[config.mk]
export PLATFORM = ihp-sg13g2
export DESIGN_NAME = traffic_ctrl
export DESIGN_NICKNAME = d
export VERILOG_FILES = /design/src/rtl/traffic_ctrl.sv
export SDC_FILE = /design/constraint.sdc
export NUM_CORES = 1
export LEC_CHECK = 0
export ABC_AREA = 1
export BUFFER_PORTS_ARGS = -buffer_cell sg13g2_buf_4
export CAP_MARGIN = 20
export CORE_AREA = 35 35 98 101
export CTS_CLUSTER_DIAMETER = 100
export CTS_CLUSTER_SIZE = 7
export DETAILED_ROUTE_END_ITERATION = 6
export DIE_AREA = 0 0 133 136
export GPL_ROUTABILITY_DRIVEN = 0
export GPL_TIMING_DRIVEN = 0
export SYNTH_ARGS = -nofsm -noshare
export SYNTH_HDL_FRONTEND = slang
export SYNTH_SLANG_ARGS = --single-unit
[constraint.sdc]
create_clock -name clk -period 1.8 [get_ports clk]
set_input_delay 0.18 -clock clk [delete_from_list [all_inputs] [get_ports clk]]
set_output_delay 0.18 -clock clk [all_outputs]
set_load 0.02 [all_outputs]
[src/rtl/traffic_ctrl.sv]
// rtl/traffic_ctrl.sv - two-road intersection lamp controller with night blink mode; optional pedestrian request via PED_REQ_EN
module traffic_ctrl #(
    parameter int T_GREEN  = 20,
    parameter int T_YELLOW = 2,
    parameter int T_LEFT   = 10,
    parameter int T_WALK   = 14,
    parameter int T_BLINK  = 4,
    parameter int CNT_W    = 7
) (
    input  logic       clk,
    input  logic       rst,
    input  logic       night_mode,
`ifdef PED_REQ_EN
    input  logic       ped_req,
`endif
    output logic [2:0] h_car_traffic,
    output logic [2:0] h_walker_traffic,
    output logic [2:0] v_car_traffic,
    output logic [2:0] v_walker_traffic,
    output logic [3:0] phase
);

    // Lamp codes shared by car and walker heads
    localparam logic [2:0] L_RED     = 3'b000;
    localparam logic [2:0] L_GREEN   = 3'b001;
    localparam logic [2:0] L_YELLOW  = 3'b010;
    localparam logic [2:0] L_LEFT    = 3'b011;
    localparam logic [2:0] L_TWINKLE = 3'b100;

    // Timer reload values: each state lasts exactly its duration
    localparam logic [CNT_W-1:0] L_LD_GREEN  = CNT_W'(T_GREEN - 1);
    localparam logic [CNT_W-1:0] L_LD_YELLOW = CNT_W'(T_YELLOW - 1);
    localparam logic [CNT_W-1:0] L_LD_LEFT   = CNT_W'(T_LEFT - 1);
    localparam logic [CNT_W-1:0] L_LD_BLINK  = CNT_W'(T_BLINK - 1);
    localparam logic [CNT_W-1:0] L_ONE       = CNT_W'(1);
    // Walker stays solid green while timer is at or above this threshold
    localparam logic [CNT_W-1:0] L_WALK_TH   = CNT_W'(T_GREEN - T_WALK);

    typedef enum logic [3:0] {
        S_H_GREEN = 4'd0,
        S_H_YEL1  = 4'd1,
        S_H_LEFT  = 4'd2,
        S_H_YEL2  = 4'd3,
        S_V_GREEN = 4'd4,
        S_V_YEL1  = 4'd5,
        S_V_LEFT  = 4'd6,
        S_V_YEL2  = 4'd7,
        S_NIGHT   = 4'd8
    } state_t;

    state_t           r_state;
    logic [CNT_W-1:0] r_timer;
    logic             r_blink;

    logic             w_timer_zero;
    logic             w_walk_solid;
    logic             w_serve_h;
    logic             w_serve_v;

    assign w_timer_zero = (r_timer == '0);
    assign w_walk_solid = (r_timer >= L_WALK_TH);

    // Phase sequencer: state, phase timer and night blink toggle
    always_ff @(posedge clk or posedge rst) begin
        if (rst) begin
            r_state <= S_H_GREEN;
            r_timer <= L_LD_GREEN;
            r_blink <= 1'b0;
        end else begin
            r_timer <= r_timer - L_ONE;
            case (r_state)
                S_H_GREEN: begin
                    if (w_timer_zero) begin
                        r_state <= S_H_YEL1;
                        r_timer <= L_LD_YELLOW;
                    end
                end
                S_H_YEL1: begin
                    if (w_timer_zero) begin
                        r_state <= S_H_LEFT;
                        r_timer <= L_LD_LEFT;
                    end
                end
                S_H_LEFT: begin
                    if (w_timer_zero) begin
                        r_state <= S_H_YEL2;
                        r_timer <= L_LD_YELLOW;
                    end
                end
                S_H_YEL2: begin
                    if (w_timer_zero) begin
                        if (night_mode) begin
                            r_state <= S_NIGHT;
                            r_timer <= L_LD_BLINK;
                            r_blink <= 1'b1;
                        end else begin
                            r_state <= S_V_GREEN;
                            r_timer <= L_LD_GREEN;
                        end
                    end
                end
                S_V_GREEN: begin
                    if (w_timer_zero) begin
                        r_state <= S_V_YEL1;
                        r_timer <= L_LD_YELLOW;
                    end
                end
                S_V_YEL1: begin
                    if (w_timer_zero) begin
                        r_state <= S_V_LEFT;
                        r_timer <= L_LD_LEFT;
                    end
                end
                S_V_LEFT: begin
                    if (w_timer_zero) begin
                        r_state <= S_V_YEL2;
                        r_timer <= L_LD_YELLOW;
                    end
                end
                S_V_YEL2: begin
                    if (w_timer_zero) begin
                        if (night_mode) begin
                            r_state <= S_NIGHT;
                            r_timer <= L_LD_BLINK;
                            r_blink <= 1'b1;
                        end else begin
                            r_state <= S_H_GREEN;
                            r_timer <= L_LD_GREEN;
                        end
                    end
                end
                S_NIGHT: begin
                    // Leaving night wins over a coincident blink toggle
                    if (!night_mode) begin
                        r_state <= S_H_GREEN;
                        r_timer <= L_LD_GREEN;
                        r_blink <= 1'b0;
                    end else if (w_timer_zero) begin
                        r_timer <= L_LD_BLINK;
                        r_blink <= ~r_blink;
                    end
                end
                default: begin
                    r_state <= S_H_GREEN;
                    r_timer <= L_LD_GREEN;
                    r_blink <= 1'b0;
                end
            endcase
        end
    end

`ifdef PED_REQ_EN
    logic r_flag_h;
    logic r_flag_v;
    logic r_serve_h;
    logic r_serve_v;
    logic w_enter_h_green;
    logic w_enter_v_green;

    // H_GREEN serves the vertical walker, V_GREEN the horizontal one
    assign w_enter_v_green = (r_state == S_H_YEL2) && w_timer_zero && !night_mode;
    assign w_enter_h_green = ((r_state == S_V_YEL2) && w_timer_zero && !night_mode) ||
                             ((r_state == S_NIGHT) && !night_mode) ||
                             (r_state > S_NIGHT);

    // Request latches; the serve bit is frozen at green entry for that phase
    always_ff @(posedge clk or posedge rst) begin
        if (rst) begin
            r_flag_h  <= 1'b0;
            r_flag_v  <= 1'b0;
            r_serve_h <= 1'b0;
            r_serve_v <= 1'b0;
        end else begin
            if (w_enter_h_green) begin
                r_serve_v <= r_flag_v | ped_req;
                r_flag_v  <= 1'b0;
            end else if (ped_req) begin
                r_flag_v  <= 1'b1;
            end
            if (w_enter_v_green) begin
                r_serve_h <= r_flag_h | ped_req;
                r_flag_h  <= 1'b0;
            end else if (ped_req) begin
                r_flag_h  <= 1'b1;
            end
        end
    end

    assign w_serve_h = r_serve_h;
    assign w_serve_v = r_serve_v;
`else
    assign w_serve_h = 1'b1;
    assign w_serve_v = 1'b1;
`endif

    // Moore lamp decode from state, timer and blink registers only
    always_comb begin
        h_car_traffic    = L_RED;
        h_walker_traffic = L_RED;
        v_car_traffic    = L_RED;
        v_walker_traffic = L_RED;
        case (r_state)
            S_H_GREEN: begin
                h_car_traffic = L_GREEN;
                if (w_serve_v) begin
                    v_walker_traffic = w_walk_solid ? L_GREEN : L_TWINKLE;
                end
            end
            S_H_YEL1: h_car_traffic = L_YELLOW;
            S_H_LEFT: h_car_traffic = L_LEFT;
            S_H_YEL2: h_car_traffic = L_YELLOW;
            S_V_GREEN: begin
                v_car_traffic = L_GREEN;
                if (w_serve_h) begin
                    h_walker_traffic = w_walk_solid ? L_GREEN : L_TWINKLE;
                end
            end
            S_V_YEL1: v_car_traffic = L_YELLOW;
            S_V_LEFT: v_car_traffic = L_LEFT;
            S_V_YEL2: v_car_traffic = L_YELLOW;
            S_NIGHT: begin
                h_car_traffic = r_blink ? L_YELLOW : L_RED;
                v_car_traffic = r_blink ? L_YELLOW : L_RED;
            end
            default: begin
                h_car_traffic = L_RED;
                v_car_traffic = L_RED;
            end
        endcase
    end

    assign phase = r_state;

endmodule

## After elaboration in Yosys (flattened, before gate mapping)

Index checks and enable logic that the tools add are counted.

- Flip-flop bits (word level): 12
- Bits in latches: 0
- Memory bits (writable): 0
- Bits in read-only memories: 0
- Bits of input ports: 3
- Memories: 0

- Add/sub/neg operators: 1
- Multipliers: 0
- Div/mod/pow operators: 0
- Order comparisons: 1
- Equal/unequal tests: 20
- Shift-type cells: 0
- Muxes and demuxes: 30
- Bitwise gates (word level): 2
- Reduce and logical (&&, ||, !) cells: 10

Operators with widths:

| cell | number |
|---|---|
| $mux W4 | 11 |
| $pmux W4 S9 | 1 |
| $mux W7 | 5 |
| $pmux W7 S4 | 1 |
| $ne A2 B2 Y1 const B | 9 |
| $eq A4 B3 Y1 const B | 4 |
| $pmux W2 S4 | 2 |
| $mux W3 | 3 |
| $reduce_and A9 Y1 | 1 |
| $eq A4 B2 Y1 const B | 2 |
| $reduce_or A2 Y1 | 4 |
| $ge A7 B3 Y1 const B | 1 |
| $logic_not A7 Y1 | 1 |
| $sub A7 B1 Y7 const B | 1 |
| $reduce_or A6 Y1 | 1 |
| $mux W5 | 1 |
| $eq A4 B1 Y1 const B | 1 |
| $eq A4 B4 Y1 const B | 1 |
| $logic_not A4 Y1 | 1 |
| $mux W1 | 4 |
| $ne A2 B1 Y1 const B | 2 |
| $reduce_and A4 Y1 | 1 |
| $reduce_or A4 Y1 | 1 |
| $ne A3 B3 Y1 const B | 1 |
| 3 further kinds | 4 |

## Logic depth before layout (Yosys ltp)

Gate-level depths: netlist (run 1).

- Depth after elaboration: 4
- Depth in mapped cells: 8
- Mapped depth without buffers: 8

## Least setup slack after synthesis (run 1)

No wires, ideal clock.

- Kind: reg-to-reg
- From: register r_state[3], in the netlist phase[3]
- To: register r_blink
- Data arrival time: 0.842 ns
- Path slack: 0.841 ns
- Cell stages (with the launch flop): 9
- Path buffers: 0
- Period minus slack after synthesis: 0.959 ns
- Path through: dfrbpq_1 -> inv_2 -> nor2_2 -> nand3_1 -> nand2_2 -> nand2_2 -> nand2_2 -> nand2_2 -> nand2_2

- Cells in the longest elaborated chain, start to end: 4

Ends and longest elaborated chain:

| element | line | text |
|---|---|---|
| start: declaration | 51 | `state_t r_state;` |
| start signal: assignment | 66 | `r_state <= S_H_GREEN;` |
| start signal: assignment | 74 | `r_state <= S_H_YEL1;` |
| start signal: assignment | 80 | `r_state <= S_H_LEFT;` |
| $eq A4 B3 Y1 (tied with other cells) | 71 | `case (r_state)` |
| $reduce_or A2 Y1 (no source line) / $reduce_or A6 Y1 (equally long branches) | -- |  |
| $ne A2 B1 Y1 (no source line) / $not A1 Y1 (equally long branches) | -- |  |
| $reduce_and A4 Y1 (no source line) | -- |  |
| end signal: assignment | 140 | `r_blink <= ~r_blink;` |
| end: declaration | 53 | `logic r_blink;` |

Several ways; a longest one is shown, not always the timed one.
A chain may end at the register's enable or synchronous reset.

## Worst setup path in the final report (run 1)

- From: register r_timer[5]
- To: output port h_walker_traffic[2]

- Cells in the longest elaborated chain, start to end: 3

Ends and longest elaborated chain:

| element | line | text |
|---|---|---|
| start: declaration | 52 | `logic [CNT_W-1:0] r_timer;` |
| start signal: assignment | 70 | `r_timer <= r_timer - L_ONE;` |
| $ge A7 B3 Y1 | 61 | `assign w_walk_solid = (r_timer >= L_WALK_TH);` |
| $mux W3 | 215 | `h_walker_traffic = w_walk_solid ? L_GREEN : L_TWINKLE;` |
| $mux W3 | 202 | `case (r_state)` |
| end: declaration | 17 | `output logic [2:0] h_walker_traffic,` |

Every way passes these cells.

==> flow_summary.toml, run 1 <==
[logic_synthesis]
ys_seq_area_share_pct = 43.6
ys_types = 22
mappedNetlistArea_mm2 = 0.00135
yosysWarnings = 1
synth_cells = 102
syn-mean-instance-area_um2 = 13.2
ys_ff_latch = 12

[pwr]
cellPowerDensity_mw_per_mm2 = 714
seq_power_share_pct = 49.3
leakagePower_nw = 143
total_power_mw = 1.15
pwr-share-comb_pct = 43.2
internal-power_uw = 754
p_clk_share_pct = 7.5
p_switching_uw = 398
switching_share_pct = 34.5
ir_drop_mv = 5.01

[setup_path]
path_buf_inv = 1
crit_slowest_cell = "dfrbpq_1"
max_stage_delay_ns = 0.22
rr_worst_depth = 8
cp_top_family = "simple AND/OR/NAND/NOR gates"
r2r-start = "phase[3]"
worstSetupStartpointType = "flop"
cp_max_fo = 4
cp.required_ns = 1.62
r2r_slack_ns = 0.68
critPathArrivalTime_ns = 1.03
end_kind = "output pin"
path_cells = "nor3_2 > nand3_1 > nor3_1 > buf_4"
path_class = "flop to output pin"
reg2reg_to = "r_blink"

[drt]
routed_wl_um = 2790
metal4_wirelength_um = 18
ant_nets = 0
vias = 670
dr.pass1.iters = 4
post_drt_via_cell_ratio = 5.40
wl_metal3_um = 1180
drc = 0
wl_metal2_um = 1590
wl_per_cell_um = 22.5
drtIter0Drc = 29

[min_path]
hold_end = "phase[3]"
holdCritStartpoint = "night_mode"
whs_path_depth = 3
hp-class = "input port to flop"

[floorplan]
nWellTaps = 0
initial_core_util_pct = 35.4
io_pins = 19
core_area_mm2 = 0.00380
rows = 16
chipHeight_um = 136
die-area_mm2 = 0.0181
die_x_um = 133

[sta]
fin_crit_sh_pct = 67.2
final_hold_viol_count = 0
finalSetupViolations = 0
fin_skew_ns = 0.00926
setup_tns_ns = 0
worst_slew_pin_slew_ns = 0.247
drv_fanout = 0
finalMaxSlewViolations = 0
relSlewSlack_pct = 90.2
clock.fmax_ghz = 0.827
fin_crit_ns = 1.21
rsz0062_at_grt = "false"

[clock_network]
cts_max_level = 1
clock-sinks = 12
clk_transition_reported_paths_ns = 0.07
clk_latency_ns = 0.17
ctsResizeCount = 0
cts_hold_buf = 0
cts_root_buf = "buf_2"
cts_tree = "done"
ctsLongestPathBuffers = 2
post-cts-setup-buffers = 0
numCtsBuffers = 3

[grt]
grt_overflow = 0
grt_max_degree = 9
antenna_found_initial = 0
grt_pass1_wl_um = 4330
grt_use_total_pct = 2.18
grt_pass1_vias = 679

[final_layout]
finalInstanceArea_mm2 = 0.00161
drive_gt1_share_pct = 22.6
multi_input_area_um2 = 651
fill_cells = 247
nNetsFinal = 129
final_util_pct = 42.5
layout.area.seq_um2 = 588
final_cell_mix = "21 x nand2_1, 14 x buf_4, 12 x inv_1, 12 x dfrbpq_1, 9 x nor2_1"
stdcell_count = 124
area_growth_pct = 19.8
final_common_cell = "nand2_1"
antennaDiodeCount = 0

[place]
dp.cells = 121
placement.io_buffers = 14
hpwl_um = 2370
placed_area_mm2 = 0.00159

[run]
max_cap_violations = 0

[outcome]
outcome = "complete, no violations"
[worst reg2reg max path, delay by kind of cell (launching register included)]
family | cells | stage delay [ns]
and+or+nand+nor | 7 | 0.61
DFF | 1 | 0.29
buffers and inverters | 1 | 0.10
[how the worst max path moves through the flow]
stage	from	slack (ns)	depth (start not counted)	endpoint
2_1_floorplan	phase[3]	0.84	8	r_blink
5_1_grt	r_timer[4]	0.44	5	h_walker_traffic[2]
4_1_cts	phase[3]	0.58	6	v_car_traffic[1]
3_3_place_gp	phase[3]	0.75	8	r_blink
3_5_place_dp	phase[3]	0.72	8	r_blink
6_report	r_timer[5]	0.59	4	h_walker_traffic[2]
[area by class of cell]
type,count,share of cell area [%]
tie,4,1.80
clock buffer,3,1.69
multi-input combinational,72,40.3
timing repair buffer,16,13.5
sequential,12,36.4
inverter,13,4.49
buffer,4,1.80
[power by group through the flow]
stage | Sequential (mW) | Combinational, mW | Clock [mW]
floorplan | 0.577 | 0.294 | 0
global placement | 0.572 | 0.501 | 0
detailed placement | 0.577 | 0.507 | 0
CTS | 0.568 | 0.510 | 0.0912
global route | 0.577 | 0.556 | 0.0996
finish | 0.568 | 0.498 | 0.0861
[metrics by stage]
stage | setup slack [ns] | hold slack [ns]
after global placement | 0.755 | 0.270
final | 0.591 | 0.221
after CTS | 0.581 | 0.209
after floorplan | 0.841 | 0.256
after detailed placement | 0.719 | 0.281
after global routing | 0.442 | 0.230
[cells in the mapped netlist, drive strengths merged]
cell type	n	area share, %
nand3b	1	0.94
dfrbpq	12	44
and2	1	0.67
or2	1	0.67
nor2	11	6.5
nand2b	3	2.0
xor2	1	1.1
nor3	7	5.8
buf	4	2.2
nand4	1	0.81
nand3	5	3.4
inv	13	5.4
o21ai	6	4.0
a21oi	5	3.4
nand2	27	16
xnor2	2	2.2
a22oi	1	0.80
tielo	1	0.54
[cell families (layout without fill, tap and decap cells)]
| group | Yosys count | after routing | share of synthesized area (%) |
|---|---|---|---|
| buffers and inverters | 17 | 36 | 7.54 |
| AOI/OAI and AO/OA | 12 | 12 | 8.21 |
| and+or+nand+nor | 57 | 57 | 36.9 |
| DFF | 12 | 12 | 43.6 |
| xor gates and xnor gates | 3 | 3 | 3.23 |
| other | 1 | 4 | 0.538 |
[sequential cells by signal, summed over array words and instances (netlist names)]
signal / flops
r_timer: 7
r_blink: 1
phase: 4
[metal layers]
metal   part of all wire, %  track usage [%]
Metal2                   57             5.32
Metal3                   42             3.58
Metal4                 0.64                0
Metal5                    0                0
Power figures use the tool's default switching activity.
==> inputs of run 2 (changes only) <==
ABC_AREA = 0   (was 1)
clock period = 1.2 ns   (was 1.8 ns; I/O delays follow)
==> run 2 against run 1 <==
  * Worst setup slack worse by 0.50 ns
  * Largest cell class unchanged
  * Critical path depth is 1 higher
  * Non-clock buffer count is 15 higher
  * Largest power group is now combinational logic
  * Clock skew is 0.0091 ns lower
  * Clock-buffer cell count stayed put
  * Sequential power is 39% higher
  * Power is 64% higher
  * Register-to-register slack worse by 0.59 ns
  * Routed wire length is 8.3% higher
==> flow_summary.toml, run 2 <==
[floorplan]
rows = 16
core_area_mm2 = 0.00380
die_x_um = 133
initial_core_util_pct = 35.1
io_pins = 19
nWellTaps = 0
die-area_mm2 = 0.0181
chipHeight_um = 136

[setup_path]
critPathArrivalTime_ns = 0.99
crit_slowest_cell = "dfrbpq_1"
path_cells = "nand2b_2 > nand2b_1 > nor3_2 > and2_1 > buf_4"
end_kind = "output pin"
path_class = "flop to output pin"
worstSetupStartpointType = "flop"
max_stage_delay_ns = 0.19
cp.required_ns = 1.08
cp_max_fo = 4

[logic_synthesis]
synth_most_common_cell = "dfrbpq_1"
ys_seq_area_share_pct = 44.1
yosys-top-cells-area = "dfrbpq_1 44%, nor3_1 5.4%, a21oi_1 4.8%, o21ai_1 4.8%, buf_1 4.4%"
synth_cells = 91
yosysWarnings = 1
mappedNetlistArea_mm2 = 0.00133
ys_ff_latch = 12
synth_top_cell_area_share_pct = 44.1
syn-mean-instance-area_um2 = 14.7
synth_common_cells = "12 x dfrbpq_1, 8 x buf_1, 8 x nor3_1"
synth_ff_type = "dfrbpq_1"
synth_top_cell_by_area = "dfrbpq_1"
ys_types = 26

[sta]
drv_fanout = 0
clock.fmax_ghz = 0.901
final_hold_viol_count = 0
rsz0062_at_grt = "false"
setup_tns_ns = 0
worst_slew_pin_slew_ns = 0.233
relSlewSlack_pct = 90.7
finalSetupViolations = 0
finalMaxSlewViolations = 0
holdWs_ns = 0.152
fin_skew_ns = 0.000144
fin_crit_sh_pct = 92.5
fin_crit_ns = 1.11

[final_layout]
nNetsFinal = 129
drive_gt1_share_pct = 24.2
multi_input_area_um2 = 668
largest_register_ff_count = 7
final_util_pct = 46.3
regMostFlops = "r_timer"
final_cell_mix = "17 x buf_1, 14 x buf_4, 10 x dfrbpq_1"
area_growth_pct = 32.0
layout.area.seq_um2 = 591
antennaDiodeCount = 0
fill_cells = 230
final_common_cell = "buf_1"

[grt]
grt_use_total_pct = 2.21
antenna_found_initial = 0
grt_max_degree = 9
grt_pass1_wl_um = 4420
grt_pass1_vias = 708
grt_overflow = 0

[place]
placement.io_buffers = 14
hpwl_um = 2330

[drt]
drc = 0
dr.pass1.iters = 3
wl_metal2_um = 1630
post_drt_via_cell_ratio = 5.70
ant_nets = 0
vias = 707
routed_wl_um = 3020
drtIter0Drc = 35
metal4_wirelength_um = 19
wl_metal3_um = 1380
wl_per_cell_um = 24.4
topRoutingLayerUsed = "Metal4"

[pwr]
leakagePower_nw = 139
ir_drop_mv = 5.51
cellPowerDensity_mw_per_mm2 = 1070

[clock_network]
ctsLongestPathBuffers = 2
clk_transition_reported_paths_ns = 0.07
cts_max_level = 1
clock-sinks = 12
cts_tree = "done"
clk_latency_ns = 0.16
numCtsBuffers = 3
cts_root_buf = "buf_2"

[min_path]
hp-class = "input port to flop"

[run]
max_cap_violations = 0

[outcome]
outcome = "complete, no violations"
run 2: changes by cell type in the layout (fill, tap and decap cells not counted), sizes merged, moves of 3 or more:
cell	before	now
nor2	11	7
nand3	5	2
nor4	0	3
buf	23	38
nand2	27	3
nor2b	0	4
inv	13	7
run 2: cell families after synthesis:
family / count (synthesis) / share of synthesized area, %
other: 1 / 0.544
multiplexers: 1 / 1.36
buffers and inverters: 15 / 7.21
flip-flops: 12 / 44.1
AND/OR/NAND/NOR: 39 / 28.3
XOR/XNOR: 4 / 4.35
AO/OA/AOI/OAI: 19 / 14.1
run 2: repair_timing:
item,in CTS,in global routing
cloned,0,0
hold endpoints to repair,0,0
hold buffers,0,0
pin swaps,3,4
gates resized for setup,6,10
setup buffers,9,0
setup endpoints to repair,7,6
run 2: cell type report:
class                      instances  share of cell area (%)
buffer                             6                    2.47
clock buffer                       3                    1.55
sequential                        12                    33.6
tie                                4                    1.65
timing repair buffer              29                    20.6
inverter                           7                    2.16
multi-input combinational         63                    37.9
run 2: worst max-delay path, delay by kind of cell (launching register included):
family                 cells  cell delay, ns
and+or+nand+nor            4            0.53
buffers and inverters      1            0.10
DFF                        1            0.19
run 2: metal layers:
metal | global-route usage [%] | vias up
Metal5 | 0 | -
Metal4 | 0 | 0
Metal3 | 3.99 | 6
Metal2 | 4.97 | 317
Metal1 | - | 384
run 2: report_power, final:
group | internal [mW] | switching, mW
registers | 0.711 | 0.0781
clock network | 0.0501 | 0.0794
logic | 0.489 | 0.483
run 2: metrics by stage:
| step | setup WS, ns | area [um2] | instances | total power, mW |
|---|---|---|---|---|
| after floorplan | 0.142 | 1360 | 94 | 1.30 |
| after global placement | 0.0216 | 1560 | 108 | 1.61 |
| after detailed placement | -0.00572 | 1600 | 114 | 1.65 |
| after CTS | 0.00195 | 1720 | 126 | 1.86 |
| after global routing | 0.00277 | 1760 | 124 | 2.01 |
| final | 0.0899 | 1760 | 124 | 1.89 |
run 2: worst paths after layout:
path                       startpoint             endpoint  slack (ns)  depth (start not counted)
hold reg to reg            r_timer[0]           r_timer[0]        0.31                          1
hold / removal             night_mode             phase[3]        0.15                          3
min in group asynchronous         rst           r_timer[3]        0.30                          3
max in group asynchronous         rst             phase[1]        0.76                          3
setup reg to reg           r_timer[0]             phase[2]        0.09                          4
setup / recovery           r_timer[5]  v_walker_traffic[2]        0.09                          5
==> inputs of run 3 (changes only) <==
SETUP_SLACK_MARGIN = 0.3   (was unset)
SKIP_CTS_REPAIR_TIMING = 1   (was unset)
==> run 3 against run 2 <==
  * Clock-buffer cell count stayed put
  * Sequential power rose by 1%
  * Global-route usage is essentially flat
  * Routed wire length grew 15%
  * Power is 21% higher
  * First-iteration DRC count shrank 37%
  * Non-clock buffer count up 22
  * Highest routed layer unchanged
==> flow_summary.toml, run 3 (synthesis results as in run 2) <==
[outcome]
outcome = "complete, no violations"

[drt]
dr.pass1.iters = 4
routed_wl_um = 3480
ant_nets = 0
vias = 818
post_drt_via_cell_ratio = 5.60
drtIter0Drc = 22
drc = 0
wl_per_cell_um = 23.8

[sta]
finalSetupViolations = 0
drv_fanout = 0
fin_skew_ns = 0.0121
rsz0062_at_grt = "true"
finalMaxSlewViolations = 0
relSlewSlack_pct = 90.8
worst_slew_pin_slew_ns = 0.231
fin_crit_ns = 1.12
final_hold_viol_count = 0
clock.fmax_ghz = 0.890
setup_tns_ns = 0
fin_crit_sh_pct = 93.7

[floorplan]
core_area_mm2 = 0.00380
rows = 16
io_pins = 19
initial_core_util_pct = 35.1
die_x_um = 133
die-area_mm2 = 0.0181
nWellTaps = 0
chipHeight_um = 136

[clock_network]
clock-sinks = 12
clk_latency_ns = 0.18
numCtsBuffers = 3
ctsLongestPathBuffers = 2
cts_root_buf = "buf_2"
clk_transition_reported_paths_ns = 0.08
cts_tree = "done"
cts_max_level = 1

[final_layout]
antennaDiodeCount = 0
final_common_cell = "buf_1"
largest_register_ff_count = 7
final_cell_mix = "29 x buf_1, 12 x buf_4, 11 x buf_8"
nNetsFinal = 151
stdcell_count = 146
area_growth_pct = 59.5
regMostFlops = "r_timer"
drive_gt1_share_pct = 41.1

[pwr]
switching_share_pct = 33.4
internal-power_mw = 1.52
p_switching_uw = 763
ir_drop_mv = 4.77
leakagePower_nw = 124
seq_power_share_pct = 35.0
cellPowerDensity_mw_per_mm2 = 1070
total_power_mw = 2.28
p_clk_share_pct = 6.1
pwr-share-comb_pct = 58.9

[grt]
grt_pass1_vias = 706
antenna_found_initial = 0
grt_pass1_wl_um = 4490
grt_overflow = 0
grt_max_degree = 9
grt_use_total_pct = 2.24

[setup_path]
critPathArrivalTime_ns = 1.00
cp.required_ns = 1.08
path_class = "flop to output pin"
end_kind = "output pin"
worstSetupStartpointType = "flop"
cp_max_fo = 4

[run]
max_cap_violations = 0

[min_path]
hp-class = "input port to flop"

[place]
placement.io_buffers = 14
dp.cells = 114
hpwl_um = 2320
-- run 3: cell types whose count changed in the layout (fill, tap and decap cells not counted), sizes merged --
cell  previous run  this run
buf             38        60
-- run 3: layer usage --
metal | global-route usage, % | vias up | wire, um
Metal3 | 3.99 | 17 | 1560
Metal2 | 5.10 | 371 | 1840
Metal1 | - | 430 | -
Metal4 | 0 | 0 | 80
Metal5 | 0 | - | 0
-- run 3: final timing paths --
kind	from	slack, ns	to	cells past startpoint
max in group asynchronous	rst	0.74	r_timer[6]	3
setup reg to reg	phase[0]	0.15	r_blink	8
hold reg to reg	r_timer[0]	0.29	r_timer[0]	1
hold / removal	night_mode	0.14	phase[3]	3
min in group asynchronous	rst	0.31	r_timer[1]	3
setup / recovery	r_timer[5]	0.08	v_walker_traffic[2]	5
-- run 3: power by group through the flow --
stage	logic (mW)	registers (mW)	clock network [mW]
finish	1.34	0.798	0.139
global route	1.45	0.807	0.154
CTS	0.915	0.786	0.143
detailed placement	0.909	0.798	0
global placement	0.881	0.792	0
floorplan	0.555	0.809	0
-- run 3: worst max-delay path: stages, from the launching register on --
cell	delay, ns
dfrbpq_1	0.19
nand2b_2	0.12
nand2b_2	0.14
nor3_2	0.15
and2_1	0.15
buf_8	0.08
-- run 3: area by class of cell --
| cell class | instances | area [um2] |
|---|---|---|
| fill | 206 | 1680 |
| multi-input combinational | 63 | 733 |
| sequential | 12 | 601 |
| timing repair buffer | 49 | 595 |
| buffer | 8 | 94.3 |
| inverter | 7 | 47.2 |
| tie | 4 | 29.0 |
| clock buffer | 3 | 27.2 |
-- run 3: stage by stage --
stage               hold slack (ns)  setup slack, ns  util, %  cell area, um2
finish                        0.139           0.0762     55.9            2130
floorplan                     0.231            0.213        -            1400
CTS                           0.134          -0.0778     43.9            1670
detailed placement            0.267           0.0205     43.2            1640
global route                  0.143         -0.00490     55.9            2130
global placement              0.266           0.0311     42.1            1600
